This design was run with a modified .lib file in place of the original IHP SG13G2 PDK's. Gate delays, capacitances and power were changed (see the excerpt below), so these are not the results of the original IHP SG13G2. The PDK's .lef, .gds and wire RC files are unchanged.

## src/rtl/id_decode_scoreboard_if.sv

```systemverilog
// Decode-stage bus: IF/ID fields and write-back port in, read data/immediates/stall out.
// master drives the instruction and write-back side; slave is the decode stage.
interface id_decode_scoreboard_if #(
  parameter int DATA_W = 32,
  parameter int ADDR_W = 5,
  parameter int IMM_W  = 16
);
  logic              stall_flag_id_in;
  logic [ADDR_W-1:0] inst_read_reg_addr1;
  logic [ADDR_W-1:0] inst_read_reg_addr2;
  logic [ADDR_W-1:0] rd;
  logic [IMM_W-1:0]  inst_imm_field;
  logic              reg_dst;
  logic              reg_write_cu;
  logic              reg_write;
  logic [ADDR_W-1:0] reg_wr_addr_wb;
  logic [DATA_W-1:0] reg_wr_data;
  logic [DATA_W-1:0] reg_file_rd_data1;
  logic [DATA_W-1:0] reg_file_rd_data2;
  logic [DATA_W-1:0] sgn_ext_imm;
  logic [DATA_W-1:0] imm_sgn_ext_lft_shft;
  logic [IMM_W-1:0]  imm_field_wo_sgn_ext;
  logic [ADDR_W-1:0] rd_out_id;
  logic              stall_flag_id_out;

  modport master (
    output stall_flag_id_in, inst_read_reg_addr1, inst_read_reg_addr2, rd,
           inst_imm_field, reg_dst, reg_write_cu, reg_write, reg_wr_addr_wb, reg_wr_data,
    input  reg_file_rd_data1, reg_file_rd_data2, sgn_ext_imm, imm_sgn_ext_lft_shft,
           imm_field_wo_sgn_ext, rd_out_id, stall_flag_id_out
  );

  modport slave (
    input  stall_flag_id_in, inst_read_reg_addr1, inst_read_reg_addr2, rd,
           inst_imm_field, reg_dst, reg_write_cu, reg_write, reg_wr_addr_wb, reg_wr_data,
    output reg_file_rd_data1, reg_file_rd_data2, sgn_ext_imm, imm_sgn_ext_lft_shft,
           imm_field_wo_sgn_ext, rd_out_id, stall_flag_id_out
  );
endinterface

```

## src/rtl/id_decode_scoreboard.sv

```systemverilog
// Decode stage: regfile (0-cycle reads), sign extend, dest mux, busy scoreboard raising RAW stall; rd_out_id/imm 1 cycle.
// Stall holds the output registers and blocks scoreboard sets. `define ID_WB_BYPASS_EN for write-back write-through/early release.
module id_decode_scoreboard #(
  parameter int DATA_W   = 32,
  parameter int ADDR_W   = 5,
  parameter int NUM_REGS = 32,
  parameter int IMM_W    = 16
) (
  input logic                  clk,
  input logic                  reset,
  id_decode_scoreboard_if.slave bus
);

  logic [DATA_W-1:0]   regs_q [NUM_REGS];
  logic [NUM_REGS-1:0] busy_q, busy_d;
  logic [NUM_REGS-1:0] busy_eff;
  logic [ADDR_W-1:0]   rd_out_q, rd_out_d;
  logic [IMM_W-1:0]    imm_q, imm_d;

  logic [ADDR_W-1:0]   rs, rt, dest, wb_addr;
  logic                wr_en;
  logic                hazard;
  logic                stall;
  logic                set_en;

  assign rs      = bus.inst_read_reg_addr1;
  assign rt      = bus.inst_read_reg_addr2;
  assign wb_addr = bus.reg_wr_addr_wb;
  assign dest    = bus.reg_dst ? bus.rd : rt;
  assign wr_en   = bus.reg_write && (wb_addr != '0);

  always_ff @(posedge clk) begin
    if (reset) begin
      for (int i = 0; i < NUM_REGS; i++) regs_q[i] <= '0;
    end else if (wr_en) begin
      regs_q[wb_addr] <= bus.reg_wr_data;
    end
  end

  always_comb begin
    bus.reg_file_rd_data1 = (rs == '0) ? '0 : regs_q[rs];
    bus.reg_file_rd_data2 = (rt == '0) ? '0 : regs_q[rt];
`ifdef ID_WB_BYPASS_EN
    if (wr_en && (wb_addr == rs)) bus.reg_file_rd_data1 = bus.reg_wr_data;
    if (wr_en && (wb_addr == rt)) bus.reg_file_rd_data2 = bus.reg_wr_data;
`endif
  end

  assign bus.sgn_ext_imm          = {{(DATA_W-IMM_W){bus.inst_imm_field[IMM_W-1]}}, bus.inst_imm_field};
  assign bus.imm_sgn_ext_lft_shft = {bus.sgn_ext_imm[DATA_W-3:0], 2'b00};

  // A retiring write-back masks its busy bit only when write-through is available.
  always_comb begin
    busy_eff = busy_q;
`ifdef ID_WB_BYPASS_EN
    if (bus.reg_write) busy_eff[wb_addr] = 1'b0;
`endif
  end

  assign hazard = ((rs != '0) && busy_eff[rs]) || ((rt != '0) && busy_eff[rt]);
  assign stall  = bus.stall_flag_id_in || hazard;
  assign set_en = bus.reg_write_cu && !stall && (dest != '0);
  assign bus.stall_flag_id_out = stall;

  // Clear before set so a new producer issuing this cycle keeps its bit.
  always_comb begin
    busy_d = busy_q;
    if (bus.reg_write) busy_d[wb_addr] = 1'b0;
    if (set_en)        busy_d[dest]    = 1'b1;
    busy_d[0] = 1'b0;
  end

  always_comb begin
    rd_out_d = rd_out_q;
    imm_d    = imm_q;
    if (!stall) begin
      rd_out_d = dest;
      imm_d    = bus.inst_imm_field;
    end
  end

  always_ff @(posedge clk) begin
    if (reset) begin
      busy_q   <= '0;
      rd_out_q <= '0;
      imm_q    <= '0;
    end else begin
      busy_q   <= busy_d;
      rd_out_q <= rd_out_d;
      imm_q    <= imm_d;
    end
  end

  assign bus.rd_out_id            = rd_out_q;
  assign bus.imm_field_wo_sgn_ext = imm_q;

endmodule

```

## src/flat_wrapper.sv

```systemverilog
// flat-port wrapper written by rule: the top's interface ports become plain ports
module id_decode_scoreboard_flat 
#(
  parameter int DATA_W   = 32,
  parameter int ADDR_W   = 5,
  parameter int NUM_REGS = 32,
  parameter int IMM_W    = 16
)
  (clk, reset, bus_stall_flag_id_in, bus_inst_read_reg_addr1, bus_inst_read_reg_addr2, bus_rd, bus_inst_imm_field, bus_reg_dst, bus_reg_write_cu, bus_reg_write, bus_reg_wr_addr_wb, bus_reg_wr_data, bus_reg_file_rd_data1, bus_reg_file_rd_data2, bus_sgn_ext_imm, bus_imm_sgn_ext_lft_shft, bus_imm_field_wo_sgn_ext, bus_rd_out_id, bus_stall_flag_id_out);
  id_decode_scoreboard_if #(.DATA_W(DATA_W), .ADDR_W(ADDR_W), .IMM_W(IMM_W)) bus_i ();
  input logic clk;
  input logic reset;
  input wire logic [$bits(bus_i.stall_flag_id_in)-1:0] bus_stall_flag_id_in;
  input wire logic [$bits(bus_i.inst_read_reg_addr1)-1:0] bus_inst_read_reg_addr1;
  input wire logic [$bits(bus_i.inst_read_reg_addr2)-1:0] bus_inst_read_reg_addr2;
  input wire logic [$bits(bus_i.rd)-1:0] bus_rd;
  input wire logic [$bits(bus_i.inst_imm_field)-1:0] bus_inst_imm_field;
  input wire logic [$bits(bus_i.reg_dst)-1:0] bus_reg_dst;
  input wire logic [$bits(bus_i.reg_write_cu)-1:0] bus_reg_write_cu;
  input wire logic [$bits(bus_i.reg_write)-1:0] bus_reg_write;
  input wire logic [$bits(bus_i.reg_wr_addr_wb)-1:0] bus_reg_wr_addr_wb;
  input wire logic [$bits(bus_i.reg_wr_data)-1:0] bus_reg_wr_data;
  output wire logic [$bits(bus_i.reg_file_rd_data1)-1:0] bus_reg_file_rd_data1;
  output wire logic [$bits(bus_i.reg_file_rd_data2)-1:0] bus_reg_file_rd_data2;
  output wire logic [$bits(bus_i.sgn_ext_imm)-1:0] bus_sgn_ext_imm;
  output wire logic [$bits(bus_i.imm_sgn_ext_lft_shft)-1:0] bus_imm_sgn_ext_lft_shft;
  output wire logic [$bits(bus_i.imm_field_wo_sgn_ext)-1:0] bus_imm_field_wo_sgn_ext;
  output wire logic [$bits(bus_i.rd_out_id)-1:0] bus_rd_out_id;
  output wire logic [$bits(bus_i.stall_flag_id_out)-1:0] bus_stall_flag_id_out;
  assign bus_i.stall_flag_id_in = bus_stall_flag_id_in;
  assign bus_i.inst_read_reg_addr1 = bus_inst_read_reg_addr1;
  assign bus_i.inst_read_reg_addr2 = bus_inst_read_reg_addr2;
  assign bus_i.rd = bus_rd;
  assign bus_i.inst_imm_field = bus_inst_imm_field;
  assign bus_i.reg_dst = bus_reg_dst;
  assign bus_i.reg_write_cu = bus_reg_write_cu;
  assign bus_i.reg_write = bus_reg_write;
  assign bus_i.reg_wr_addr_wb = bus_reg_wr_addr_wb;
  assign bus_i.reg_wr_data = bus_reg_wr_data;
  assign bus_reg_file_rd_data1 = bus_i.reg_file_rd_data1;
  assign bus_reg_file_rd_data2 = bus_i.reg_file_rd_data2;
  assign bus_sgn_ext_imm = bus_i.sgn_ext_imm;
  assign bus_imm_sgn_ext_lft_shft = bus_i.imm_sgn_ext_lft_shft;
  assign bus_imm_field_wo_sgn_ext = bus_i.imm_field_wo_sgn_ext;
  assign bus_rd_out_id = bus_i.rd_out_id;
  assign bus_stall_flag_id_out = bus_i.stall_flag_id_out;
  id_decode_scoreboard #(.DATA_W(DATA_W), .ADDR_W(ADDR_W), .NUM_REGS(NUM_REGS), .IMM_W(IMM_W)) u_core (.clk(clk), .reset(reset), .bus(bus_i));
endmodule
```

## config.mk

```make
export PLATFORM = ihp-sg13g2
export DESIGN_NAME = id_decode_scoreboard_flat
export DESIGN_NICKNAME = d
export VERILOG_FILES = /design/src/rtl/id_decode_scoreboard_if.sv /design/src/rtl/id_decode_scoreboard.sv /design/src/flat_wrapper.sv
export SDC_FILE = /design/constraint.sdc
export NUM_CORES = 2
export LEC_CHECK = 0
export BUFFER_PORTS_ARGS = -buffer_cell sg13g2_buf_2
export CAP_MARGIN = 20
export CELL_PAD_IN_SITES_DETAIL_PLACEMENT = 2
export CELL_PAD_IN_SITES_GLOBAL_PLACEMENT = 2
export CORE_MARGIN = 22
export CORE_UTILIZATION = 40
export CTS_CLUSTER_SIZE = 6
export DETAILED_ROUTE_END_ITERATION = 12
export GPL_ROUTABILITY_DRIVEN = 1
export GPL_TIMING_DRIVEN = 0
export LIB_FILES = /design/modified/sg13g2_stdcell_typ_1p20V_25C.lib
export PLACE_DENSITY = 0.79
export REMOVE_ABC_BUFFERS = 1
export SKIP_LAST_GASP = 1
export SYNTH_ARGS = -nofsm -noshare
export SYNTH_HDL_FRONTEND = slang
export SYNTH_SLANG_ARGS = --single-unit
```

## constraint.sdc

```tcl
create_clock -name clk -period 1.3 [get_ports clk]
set_input_delay 0.065 -clock clk [delete_from_list [all_inputs] [get_ports clk]]
set_output_delay 0.065 -clock clk [all_outputs]
set_load 0.02 [all_outputs]
```

## ihp-sg13g2_excerpts/config.mk

```make
# Excerpt of ihp-sg13g2/config.mk
# A value set with ?= is a default, which the design's own settings replace.
export DONT_USE_CELLS += \
sg13g2_lgcp_1 \
sg13g2_sighold \
sg13g2_slgcp_1 \
sg13g2_dfrbp_2
export IO_PLACER_V ?= Metal2
export IO_PLACER_H ?= Metal3
export CORE_MARGIN ?= 17.5
export PLACE_DENSITY ?= 0.65
export MIN_ROUTING_LAYER    ?= Metal2
export MAX_ROUTING_LAYER    ?= Metal5
```

## ihp-sg13g2_excerpts/tech.lef

```lef
# Excerpt of ihp-sg13g2/lef/sg13g2_tech.lef
LAYER Metal1
  TYPE ROUTING ;
  DIRECTION HORIZONTAL ;
  PITCH 0.42 ;
  WIDTH 0.16 ;
END Metal1
LAYER Metal2
  TYPE ROUTING ;
  DIRECTION VERTICAL ;
  PITCH 0.48 ;
  WIDTH 0.20 ;
END Metal2
LAYER Metal3
  TYPE ROUTING ;
  DIRECTION HORIZONTAL ;
  PITCH 0.42 ;
  WIDTH 0.20 ;
END Metal3
LAYER Metal4
  TYPE ROUTING ;
  DIRECTION VERTICAL ;
  PITCH 0.48 ;
  WIDTH 0.20 ;
END Metal4
LAYER Metal5
  TYPE ROUTING ;
  DIRECTION HORIZONTAL ;
  PITCH 0.42 ;
  WIDTH 0.20 ;
END Metal5
# Excerpt of ihp-sg13g2/lef/sg13g2_stdcell.lef
SITE CoreSite
  CLASS CORE ;
  SIZE 0.48 BY 3.78 ;
END CoreSite
```

## ihp-sg13g2_excerpts/setRC.tcl

```tcl
# Excerpt of ihp-sg13g2/setRC.tcl
# Resistance in kohm and capacitance in pF, per um of wire. Final timing uses extracted values instead.
set_layer_rc -layer Metal2 -resistance 2.53519E-03 -capacitance 1.69121E-04
set_layer_rc -layer Metal3 -resistance 1.54329E-03 -capacitance 1.82832E-04
set_layer_rc -layer Metal4 -resistance 6.31424E-04 -capacitance 1.66454E-04
set_layer_rc -layer Metal5 -resistance 6.84051E-04 -capacitance 8.57431E-05
set_wire_rc -signal -resistance 2.07259E-03 -capacitance 1.73072E-04
set_wire_rc -clock -resistance 2.48603E-03 -capacitance 1.44812E-04
```

## ihp-sg13g2_excerpts/modified/cells.lib

```liberty
/* modified .lib (not the original values) */
/* An excerpt, not the whole library; the values are the modified ones that the flow read. It holds,
   for a selection of cell families, the type with the most total area after synthesis. Some cells
   of the worst setup path after layout are included. Some of that path's arcs have their delay
   table, with only the index points near the path's slews and loads. Of an arc's conditions, only
   those that set its delay on the path are kept. The other tables are samples, cut to their first
   index points. Everything else is left out. */
/* /design/modified/sg13g2_stdcell_typ_1p20V_25C.lib (modified) */
library (sg13g2_stdcell_typ_1p20V_25C) {
  delay_model : table_lookup;
  capacitive_load_unit (1,pf);
  leakage_power_unit : "1pW";
  time_unit : "1ns";
  voltage_unit : "1V";
  input_threshold_pct_fall : 50;
  input_threshold_pct_rise : 50;
  nom_voltage : 1.2;
  output_threshold_pct_fall : 50;
  output_threshold_pct_rise : 50;
  slew_lower_threshold_pct_fall : 20;
  slew_lower_threshold_pct_rise : 20;
  slew_upper_threshold_pct_fall : 80;
  slew_upper_threshold_pct_rise : 80;
  power_lut_template (POWER_7x7ds1) {
    variable_1 : input_transition_time;
    variable_2 : total_output_net_capacitance;
  }
  lu_table_template (TIMING_DELAY_7x7ds1) {
    variable_1 : input_net_transition;
    variable_2 : total_output_net_capacitance;
  }
  power_lut_template (passive_POWER_7x1ds1) {
    variable_1 : input_transition_time;
  }
  cell (sg13g2_a221oi_1) {
    area : 14.5152;
    pin (Y) {
      direction : "output";
      function : "!((A1*A2)+(B1*B2)+C1)";
      timing () {
        related_pin : "A2";
        timing_sense : negative_unate;
        timing_type : combinational;
        when : "(A1 * B1 * !B2 * !C1)";
        cell_rise (TIMING_DELAY_7x7ds1) {
          index_1 ("0.0186, 0.0966, 0.174");
          index_2 ("0.001, 0.0234");
          values ( \
            "0.0854071, 0.229161", \
            "0.107199, 0.251858", \
            "0.122004, 0.26872" \
          );
        }
      }
    }
    pin (A1) {
      direction : "input";
      capacitance : 0.00358953;
      rise_capacitance : 0.00355891;
      fall_capacitance : 0.00362014;
    }
    pin (A2) {
      direction : "input";
      capacitance : 0.00363299;
      rise_capacitance : 0.00369142;
      fall_capacitance : 0.00357457;
    }
    pin (B1) {
      direction : "input";
      capacitance : 0.00353868;
      rise_capacitance : 0.00352861;
      fall_capacitance : 0.00354875;
    }
    pin (B2) {
      direction : "input";
      capacitance : 0.00365491;
      rise_capacitance : 0.00373315;
      fall_capacitance : 0.00357669;
    }
    pin (C1) {
      direction : "input";
      capacitance : 0.00345564;
      rise_capacitance : 0.00354938;
      fall_capacitance : 0.0033619;
    }
  }
  cell (sg13g2_a22oi_1) {
    area : 10.8486;
    cell_leakage_power : 130.533;
    pin (Y) {
      direction : "output";
      function : "!((A1*A2)+(B1*B2))";
    }
    pin (A1) {
      direction : "input";
      capacitance : 0.00375537;
      rise_capacitance : 0.00372749;
      fall_capacitance : 0.00378325;
    }
    pin (A2) {
      direction : "input";
      capacitance : 0.00374578;
      rise_capacitance : 0.00380794;
      fall_capacitance : 0.00368364;
    }
    pin (B1) {
      direction : "input";
      capacitance : 0.00367582;
      rise_capacitance : 0.00384181;
      fall_capacitance : 0.00350985;
    }
    pin (B2) {
      direction : "input";
      capacitance : 0.00364862;
      rise_capacitance : 0.00372534;
      fall_capacitance : 0.00357192;
    }
  }
  cell (sg13g2_and2_1) {
    area : 9.072;
    cell_leakage_power : 92.1987;
    pin (X) {
      direction : "output";
      function : "(A*B)";
      timing () {
        related_pin : "A";
        timing_sense : positive_unate;
        timing_type : combinational;
        cell_rise (TIMING_DELAY_7x7ds1) {
          index_1 ("0.0186, 0.0966, 0.174");
          index_2 ("0.001, 0.0234");
          values ( \
            "0.0735902, 0.149941", \
            "0.109321, 0.186752", \
            "0.132768, 0.211116" \
          );
        }
      }
    }
    pin (A) {
      direction : "input";
      capacitance : 0.00315277;
      rise_capacitance : 0.00315502;
      fall_capacitance : 0.00315052;
    }
    pin (B) {
      direction : "input";
      capacitance : 0.00314479;
      rise_capacitance : 0.00321098;
      fall_capacitance : 0.0030786;
    }
  }
  cell (sg13g2_buf_4) {
    area : 14.5152;
    pin (X) {
      direction : "output";
      function : "A";
      timing () {
        related_pin : "A";
        timing_sense : positive_unate;
        timing_type : combinational;
        cell_rise (TIMING_DELAY_7x7ds1) {
          index_1 ("0.0186, 0.0966, 0.174, 0.3294");
          index_2 ("0.001, 0.0936, 0.156");
          values ( \
            "0.0694454, 0.143543, 0.186684", \
            "0.110311, 0.185567, 0.228484", \
            "0.139228, 0.216907, 0.259659", \
            "0.182296, 0.265234, 0.306904" \
          );
        }
      }
    }
    pin (A) {
      direction : "input";
      capacitance : 0.00303576;
      rise_capacitance : 0.00316454;
      fall_capacitance : 0.00290699;
    }
  }
  cell (sg13g2_buf_8) {
    area : 23.5872;
    cell_leakage_power : 408.687;
    pin (X) {
      direction : "output";
      function : "A";
    }
    pin (A) {
      direction : "input";
      capacitance : 0.00702394;
      rise_capacitance : 0.00714126;
      fall_capacitance : 0.00690663;
    }
  }
  cell (sg13g2_dfrbpq_1) {
    area : 48.9888;
    cell_leakage_power : 362.466;
    pin (Q) {
      direction : "output";
      function : "IQ";
      timing () {
        related_pin : "CLK";
        timing_sense : non_unate;
        timing_type : rising_edge;
        cell_rise (TIMING_DELAY_7x7ds1) {
          index_1 ("0.0186, 0.0966, 0.174");
          index_2 ("0.001, 0.0234, 0.039");
          values ( \
            "0.157875, 0.223772, 0.267521", \
            "0.195822, 0.262299, 0.306165", \
            "0.221748, 0.288102, 0.331958" \
          );
        }
      }
    }
    pin (CLK) {
      direction : "input";
      capacitance : 0.00315744;
      rise_capacitance : 0.00338506;
      fall_capacitance : 0.00289187;
      internal_power () {
        rise_power (passive_POWER_7x1ds1) {
          index_1 ("0.0186, 0.0966");
          values ( \
            "0.00905838, 0.00874161" \
          );
        }
      }
    }
    pin (D) {
      direction : "input";
      capacitance : 0.00161837;
      rise_capacitance : 0.00160686;
      fall_capacitance : 0.00162988;
    }
    pin (RESET_B) {
      direction : "input";
      capacitance : 0.00579879;
      rise_capacitance : 0.00581011;
      fall_capacitance : 0.00578935;
    }
    ff (IQ,IQN) {
      clear : "RESET_B'";
      clocked_on : "CLK";
      next_state : "D";
    }
  }
  cell (sg13g2_inv_1) {
    area : 5.4432;
    cell_leakage_power : 47.2524;
    pin (Y) {
      direction : "output";
      function : "!(A)";
    }
    pin (A) {
      direction : "input";
      capacitance : 0.0029248;
      rise_capacitance : 0.00297758;
      fall_capacitance : 0.00287202;
    }
  }
  cell (sg13g2_inv_4) {
    area : 10.8864;
    pin (Y) {
      direction : "output";
      function : "!(A)";
      timing () {
        related_pin : "A";
        timing_sense : negative_unate;
        timing_type : combinational;
        cell_fall (TIMING_DELAY_7x7ds1) {
          index_1 ("0.0186, 0.0966");
          index_2 ("0.001, 0.0936, 0.156");
          values ( \
            "0.016102, 0.0713932, 0.105874", \
            "0.0316605, 0.1165, 0.15401" \
          );
        }
      }
    }
    pin (A) {
      direction : "input";
      capacitance : 0.0114455;
      rise_capacitance : 0.0116507;
      fall_capacitance : 0.0112402;
    }
  }
  cell (sg13g2_mux4_1) {
    area : 38.1024;
    cell_leakage_power : 399.879;
    pin (X) {
      direction : "output";
      function : "(A0*(!S0*!S1))+(A1*(S0*!S1))+(A2*(!S0*S1))+(A3*(S0*S1))";
      timing () {
        related_pin : "S0";
        timing_sense : negative_unate;
        timing_type : combinational;
        when : "(A2 * !A3 * S1)";
        cell_fall (TIMING_DELAY_7x7ds1) {
          index_1 ("0.0186, 0.0966");
          index_2 ("0.001, 0.0234");
          values ( \
            "0.167558, 0.23717", \
            "0.201608, 0.271099" \
          );
        }
      }
      internal_power () {
        related_pin : "S1";
        rise_power (POWER_7x7ds1) {
          index_1 ("0.0186, 0.0966");
          index_2 ("0.001, 0.0234");
          values ( \
            "0.00936995, 0.00974694", \
            "0.00973964, 0.0101963" \
          );
        }
      }
    }
    pin (A0) {
      direction : "input";
      capacitance : 0.00250416;
      rise_capacitance : 0.00254329;
      fall_capacitance : 0.00246503;
    }
    pin (A1) {
      direction : "input";
      capacitance : 0.00248377;
      rise_capacitance : 0.0025205;
      fall_capacitance : 0.00244705;
    }
    pin (A2) {
      direction : "input";
      capacitance : 0.00250295;
      rise_capacitance : 0.00254052;
      fall_capacitance : 0.00246537;
    }
    pin (A3) {
      direction : "input";
      capacitance : 0.00255853;
      rise_capacitance : 0.00259505;
      fall_capacitance : 0.002522;
    }
    pin (S0) {
      direction : "input";
      capacitance : 0.0074239;
      rise_capacitance : 0.00884759;
      fall_capacitance : 0.00600021;
    }
    pin (S1) {
      direction : "input";
      capacitance : 0.00451624;
      rise_capacitance : 0.00456597;
      fall_capacitance : 0.00446652;
    }
  }
  cell (sg13g2_nand2_1) {
    area : 7.2576;
    pin (Y) {
      direction : "output";
      function : "!(A*B)";
      timing () {
        related_pin : "B";
        timing_sense : negative_unate;
        timing_type : combinational;
        cell_fall (TIMING_DELAY_7x7ds1) {
          index_1 ("0.0186, 0.0966");
          index_2 ("0.001, 0.0234");
          values ( \
            "0.0273475, 0.0999765", \
            "0.0465616, 0.128747" \
          );
        }
      }
    }
    pin (A) {
      direction : "input";
      capacitance : 0.00323224;
      rise_capacitance : 0.00327896;
      fall_capacitance : 0.00318553;
    }
    pin (B) {
      direction : "input";
      capacitance : 0.00333549;
      rise_capacitance : 0.00346755;
      fall_capacitance : 0.00320342;
    }
  }
  cell (sg13g2_nand2b_1) {
    area : 9.072;
    cell_leakage_power : 78.457;
    pin (Y) {
      direction : "output";
      function : "!(!A_N*B)";
      internal_power () {
        related_pin : "B";
        rise_power (POWER_7x7ds1) {
          index_1 ("0.0186, 0.0966, 0.174");
          index_2 ("0.001, 0.0234");
          values ( \
            "0.00213893, 0.00229924", \
            "0.00198747, 0.00216114", \
            "0.00212398, 0.00209797" \
          );
        }
      }
    }
    pin (A_N) {
      direction : "input";
      capacitance : 0.00251124;
      rise_capacitance : 0.00254475;
      fall_capacitance : 0.00247773;
    }
    pin (B) {
      direction : "input";
      capacitance : 0.00338841;
      rise_capacitance : 0.00352096;
      fall_capacitance : 0.00325588;
    }
  }
  cell (sg13g2_nor2b_1) {
    area : 9.072;
    cell_leakage_power : 89.878;
    pin (Y) {
      direction : "output";
      function : "!(A+!B_N)";
      timing () {
        related_pin : "A";
        timing_sense : negative_unate;
        timing_type : combinational;
        cell_rise (TIMING_DELAY_7x7ds1) {
          index_1 ("0.0186, 0.0966, 0.174");
          index_2 ("0.001, 0.0234");
          values ( \
            "0.0388542, 0.184897", \
            "0.0640795, 0.223696", \
            "0.0776779, 0.260482" \
          );
        }
      }
    }
    pin (A) {
      direction : "input";
      capacitance : 0.0032743;
      rise_capacitance : 0.00335707;
      fall_capacitance : 0.00319153;
    }
    pin (B_N) {
      direction : "input";
      capacitance : 0.00253784;
      rise_capacitance : 0.00257167;
      fall_capacitance : 0.00250403;
    }
  }
  cell (sg13g2_o21ai_1) {
    area : 9.072;
    cell_leakage_power : 77.2504;
    pin (Y) {
      direction : "output";
      function : "!((A1+A2)*B1)";
      timing () {
        related_pin : "A1";
        timing_sense : negative_unate;
        timing_type : combinational;
        cell_rise (TIMING_DELAY_7x7ds1) {
          index_1 ("0.0186, 0.0966");
          index_2 ("0.001, 0.0234, 0.039");
          values ( \
            "0.0681783, 0.2281, 0.337604", \
            "0.0972553, 0.261153, 0.370945" \
          );
        }
      }
    }
    pin (A1) {
      direction : "input";
      capacitance : 0.00337155;
      rise_capacitance : 0.00346418;
      fall_capacitance : 0.00327892;
    }
    pin (A2) {
      direction : "input";
      capacitance : 0.0033406;
      rise_capacitance : 0.00352754;
      fall_capacitance : 0.00315366;
    }
    pin (B1) {
      direction : "input";
      capacitance : 0.00320963;
      rise_capacitance : 0.00329962;
      fall_capacitance : 0.00311964;
    }
  }
  cell (sg13g2_or3_1) {
    area : 12.7008;
    cell_leakage_power : 124.361;
    pin (X) {
      direction : "output";
      function : "(A+B+C)";
      timing () {
        related_pin : "A";
        timing_sense : positive_unate;
        timing_type : combinational;
        cell_rise (TIMING_DELAY_7x7ds1) {
          index_1 ("0.0186, 0.0966, 0.174");
          index_2 ("0.001, 0.0234, 0.039");
          values ( \
            "0.0742399, 0.152027, 0.202293", \
            "0.121258, 0.199499, 0.249719", \
            "0.153225, 0.232721, 0.282898" \
          );
        }
      }
    }
    pin (A) {
      direction : "input";
      capacitance : 0.00228292;
      rise_capacitance : 0.00229223;
      fall_capacitance : 0.00227362;
    }
    pin (B) {
      direction : "input";
      capacitance : 0.00222431;
      rise_capacitance : 0.00225665;
      fall_capacitance : 0.00219197;
    }
    pin (C) {
      direction : "input";
      capacitance : 0.00211471;
      rise_capacitance : 0.00219946;
      fall_capacitance : 0.00202997;
    }
  }
  cell (sg13g2_tiehi) {
    area : 7.2576;
    cell_leakage_power : 66.776;
    pin (L_HI) {
      direction : "output";
      function : "1";
    }
  }
}
```

Results with the modified .lib:
# The excerpt's cells in the synthesized netlist
[synth_cell_usage]
columns = ["cell", "count", "total_area_um2"]
rows = [
  ["dfrbpq_1", 1044, 51144.3],
  ["mux4_1", 587, 22366.1],
  ["nand2b_1", 902, 8182.9],
  ["o21ai_1", 864, 7838.2],
  ["nand2_1", 879, 6379.4],
  ["buf_8", 104, 2453.1],
  ["a22oi_1", 205, 2224.0],
  ["buf_4", 124, 1799.9],
  ["inv_1", 208, 1132.2],
  ["nor2b_1", 51, 462.7],
  ["and2_1", 8, 72.6],
  ["or3_1", 3, 38.1],
  ["a221oi_1", 2, 29.0],
  ["tiehi", 1, 7.3],
  ["types not in the excerpt (22)", 828, 8500.5],
  ["all cells", 5810, 112630.2],
]

# Cell delays on the worst setup path of the routed design
# Loads are pin plus wire capacitance. Wire resistance can move a delay away from a plain table lookup.
[layout_launch]
path_type = "input-to-output"
port_arrival_ns = 0.0650
[layout_path_arcs]
columns = ["cell", "arc", "edges", "input_wire_delay_ns", "input_transition_ns", "fanout", "load_pF", "cell_delay_ns", "out_arrival_ns"]
rows = [
  ["buf_2", "A -> X", "rise -> rise", 0.0001, 0.0003, 4, 0.1035, 0.1906, 0.2557],
  ["buf_8", "A -> X", "rise -> rise", 0.0016, 0.2109, 7, 0.1136, 0.1653, 0.4225],
  ["buf_4", "A -> X", "rise -> rise", 0.0012, 0.0731, 7, 0.0845, 0.1644, 0.5882],
  ["buf_4", "A -> X", "rise -> rise", 0.0007, 0.0973, 8, 0.0795, 0.1719, 0.7607],
  ["mux4_1", "S0 -> X", "rise -> fall", 0.0030, 0.0936, 1, 0.0045, 0.2112, 0.9749],
  ["mux4_1", "A2 -> X", "fall -> fall", 0.0000, 0.0363, 1, 0.0076, 0.1728, 1.1477],
  ["inv_1", "A -> Y", "fall -> rise", 0.0001, 0.0459, 1, 0.0090, 0.0526, 1.2004],
  ["nand2_1", "B -> Y", "rise -> fall", 0.0001, 0.0473, 1, 0.0075, 0.0565, 1.2570],
  ["a221oi_1", "A2 -> Y", "fall -> rise", 0.0001, 0.0698, 1, 0.0064, 0.1344, 1.3915],
  ["buf_2", "A -> X", "rise -> rise", 0.0001, 0.1062, 2, 0.0185, 0.1212, 1.5128],
  ["buf_8", "A -> X", "rise -> rise", 0.0004, 0.0492, 2, 0.0210, 0.0769, 1.5901],
  ["buf_16", "A -> X", "rise -> rise", 0.0004, 0.0244, 2, 0.0202, 0.0613, 1.6517],
  ["inv_4", "A -> Y", "rise -> fall", 0.0004, 0.0189, 1, 0.0100, 0.0215, 1.6737],
  ["buf_8", "A -> X", "fall -> fall", 0.0001, 0.0136, 1, 0.0268, 0.0682, 1.7420],
]
[layout_path_end]
arrival_time_ns = 1.7425
required_ns = 1.2350
path_slack_ns = -0.5075

Results with the modified .lib:
==> impl_metrics.toml <==
[global_routing]
grt_max_degree = 17
grt_usage = 0.1507
antenna_found_initial = 3
grt.overflow.total = 0
grt_first_pass_wirelength_um = 543700
grt_pass1_vias = 54520

[yosys]
synth_xor_area_frac = 0
yosys.area_share.simple = 0.1431
synthesis.area_mm2 = 0.1126
synth_ff_type = "dfrbpq_1"
synth_mux_area_frac = 0.2221
synth-seq-area-share = 0.4541
syn_avg_cell_area_um2 = 19.39
syn_inst = 5810
ys_ff_latch = 1044
synth.distinct_cells = 36
synth_comb_area_leader = "multiplexers"
yosysWarnings = 1
synth_compound_area_frac = 0.09602

[cts]
insertion_delay_ns = 0.42
cts_tree = "built"
max-clock-path-buffers = 4
cts.sinks = 1044
clk_pin_slew_ns = 0.02
numCtsBuffers = 223
root_buffer = "buf_16"
ctsHtreeMaxLevel = 5

[detailed_routing]
ant_nets = 0
vias = 55280
wl_metal4_um = 42250
drt_iter0_drc = 4837
routed_wl_um = 418000
viasPerCell = 7.139
drc = 0
wl_metal3_um = 172400
metal2_length_um = 201500
first_pass_iters = 5
routedWlPerCell_um = 53.98

[place]
placedCellCount = 7246
post-dp-hpwl_um = 276400
port_buffers = 221
dpl_worst_slack_ns = -2.666
place_congestion = 0.5030

[worst_setup_path]
crit_type = "primary input to output port"
reg2reg_depth = 10
cp.arrival_ns = 1.74
start_kind = "primary input"
reg2reg_from = "u_core.busy_eff[6]$_SDFF_PP0_"
rr_endpoint = "u_core.bus.imm_field_wo_sgn_ext[1]$_SDFFE_PP0N_"
cp-end-kind = "output port"
slowest_stage = "mux4_1"
critPathTopFamily = "buffers and inverters"
ff2ff_setup_slack_ns = -0.36
crit_fanout = 8
path_common_cell = "buf_8"
critPathMaxStageDelay_ns = 0.21
cp-startpoint = "bus_inst_read_reg_addr2[3]"
path_buf_inv = 10
critPathRequiredTime_ns = 1.24
path_cells = "buf_2 > buf_8 > buf_4 > buf_4 > mux4_1 > mux4_1 > inv_1 > nand2_1 > a221oi_1 > buf_2 > buf_8 > buf_16 > inv_4 > buf_8"

[pwr]
peakVddDrop_v = 0.02786
leakagePower_nw = 10260
p_per_area_mw_per_mm2 = 572.7
total_power_w = 0.08066

[layout]
fillCellCount = 16430
antennaDiodeCount = 0
layout-drive-gt1-share = 0.1630
finalNetCount = 7805
area_growth_pct = 25.05
finalNonFillerCells = 7743

[timing]
fin_crit_sh = 1.390
tns_ns = -43.60
worst_slack_ns = -0.5075
finalHoldViolations = 0
worst_pin_slew_ns = 0.6717
rsz0062_at_grt = "true"
slew_headroom = 0.7321
finalMaxSlewViolations = 0
finalClockSkew_ns = 0.01127
fanout_violations = 1
max_freq_ghz = 0.5533
fin_crit_ns = 1.807
setup_violations = 508

[hold_path]
min_from = "bus_reg_wr_addr_wb[2]"
hp-class = "primary input to flip-flop"
holdPathStages = 4
min_to = "u_core.busy_eff[13]$_SDFF_PP0_"

[floorplan]
fp.coreArea_mm2 = 0.2807
num_tap_cells = 0
io_pins = 224
num_rows = 140
die_y_um = 574.7
initial_utilization = 0.4013
die-width_um = 574.7
die-area_mm2 = 0.3302

[job]
drv_cap = 0

[status]
failed_checks = "max-fanout violations, negative setup slack"
status = "finished, violations left"
## per-layer routing
| layer | part of all wire | GRT usage |
|---|---|---|
| Metal2 | 0.48 | 0.3587 |
| Metal3 | 0.41 | 0.2329 |
| Metal4 | 0.10 | 0.02495 |
| Metal5 | 0.0045 | 0.0003675 |
## power breakdown
group / internal (W) / switching [W]
clock network: 0.0246 / 0.0124
registers: 0.0360 / 0.000131
logic: 0.00408 / 0.00345
## worst min-delay path, delay by kind of cell
family          cells  cell delay (ns)
simple gates        1             0.17
compound gates      2             0.11
buf+inv             1             0.11
## how the worst max path moves through the flow
stage / endpoint / slack [ns] / cells after the start
3_3_place_gp: u_core.bus.imm_field_wo_sgn_ext[12]$_SDFFE_PP0N_ / -12.15 / 7
6_report: bus_stall_flag_id_out / -0.51 / 14
5_1_grt: bus_stall_flag_id_out / -0.61 / 10
4_1_cts: bus_stall_flag_id_out / -0.47 / 10
3_5_place_dp: bus_reg_file_rd_data1[15] / -2.67 / 13
2_1_floorplan: bus_stall_flag_id_out / -1.72 / 6
## Yosys cell counts, drive strengths merged, types with 32 or more instances
cell type	instances	area [µm²]
a21o	32	406.4
a21oi	35	317.5
a22oi	205	2224
buf	733	8372
dfrbpq	1044	51140
inv	211	1154
mux2	146	2649
mux4	587	22370
nand2	880	6390
nand2b	902	8183
nor2	68	558.8
nor2b	53	488.1
o21ai	864	7838
## metrics by stage
stage,instance area (µm²),utilization,hold WS [ns]
after floorplan,111800,-,0.1300
after global placement,113800,0.4056,0.2827
after detailed placement,120400,0.4290,0.2657
after CTS,139100,0.4957,0.001134
after global routing,140900,0.5018,0.006669
final,140900,0.5018,0.1075
## flip-flops by register name, summed over array words and instances, names as in the netlist
register,count
u_core.regs_q,992
u_core.busy_eff,31
u_core.bus.imm_field_wo_sgn_ext,16
u_core.bus.rd_out_id,5
## placed cells by master, fill, tap and decap left out, drive strengths merged, types with 2 or more instances in the layout
master and n:
mux4 587, nand4 5, and2 8, dlygate4sd3 52, tielo 2, a21oi 35
inv 211, a221oi 2, tiehi 1044, nor2b 53, nand2 880, nand2b 902
nand3b 3, buf 1570, mux2 146, or2 2, a22oi 205, nor4 2
a21o 32, o21ai 864, nor2 68, nor3 10, or3 3, nand3 10
dfrbpq 1044
## repair_timing
action                                   CTS  global route
setup buffers                            161            63
endpoints found under the hold margin    236             8
resized for setup                       1234           218
hold buffers                              50             2
endpoints found under the setup margin  1109           793
cloned                                     0             0
pin swaps                                 76            32
## cell type report
cell class,instances,area [µm²],share of cell area
Clock buffer,237,10750,0.07632
Inverter,211,1181,0.008386
Multi-Input combinational cell,3820,52120,0.3700
Sequential cell,1044,51440,0.3652
Tie cell,1046,7591,0.05389
Timing Repair Buffer,1385,17780,0.1262
## kinds of logic (layout without fill, tap and decap cells)
logic type / Yosys count / after routing
buf+inv: 944 / 1833
compound gates: 1138 / 1138
flops: 1044 / 1044
mux: 733 / 733
simple gates: 1949 / 1949
other cells: 2 / 1046
Power figures use the tool's default switching activity.
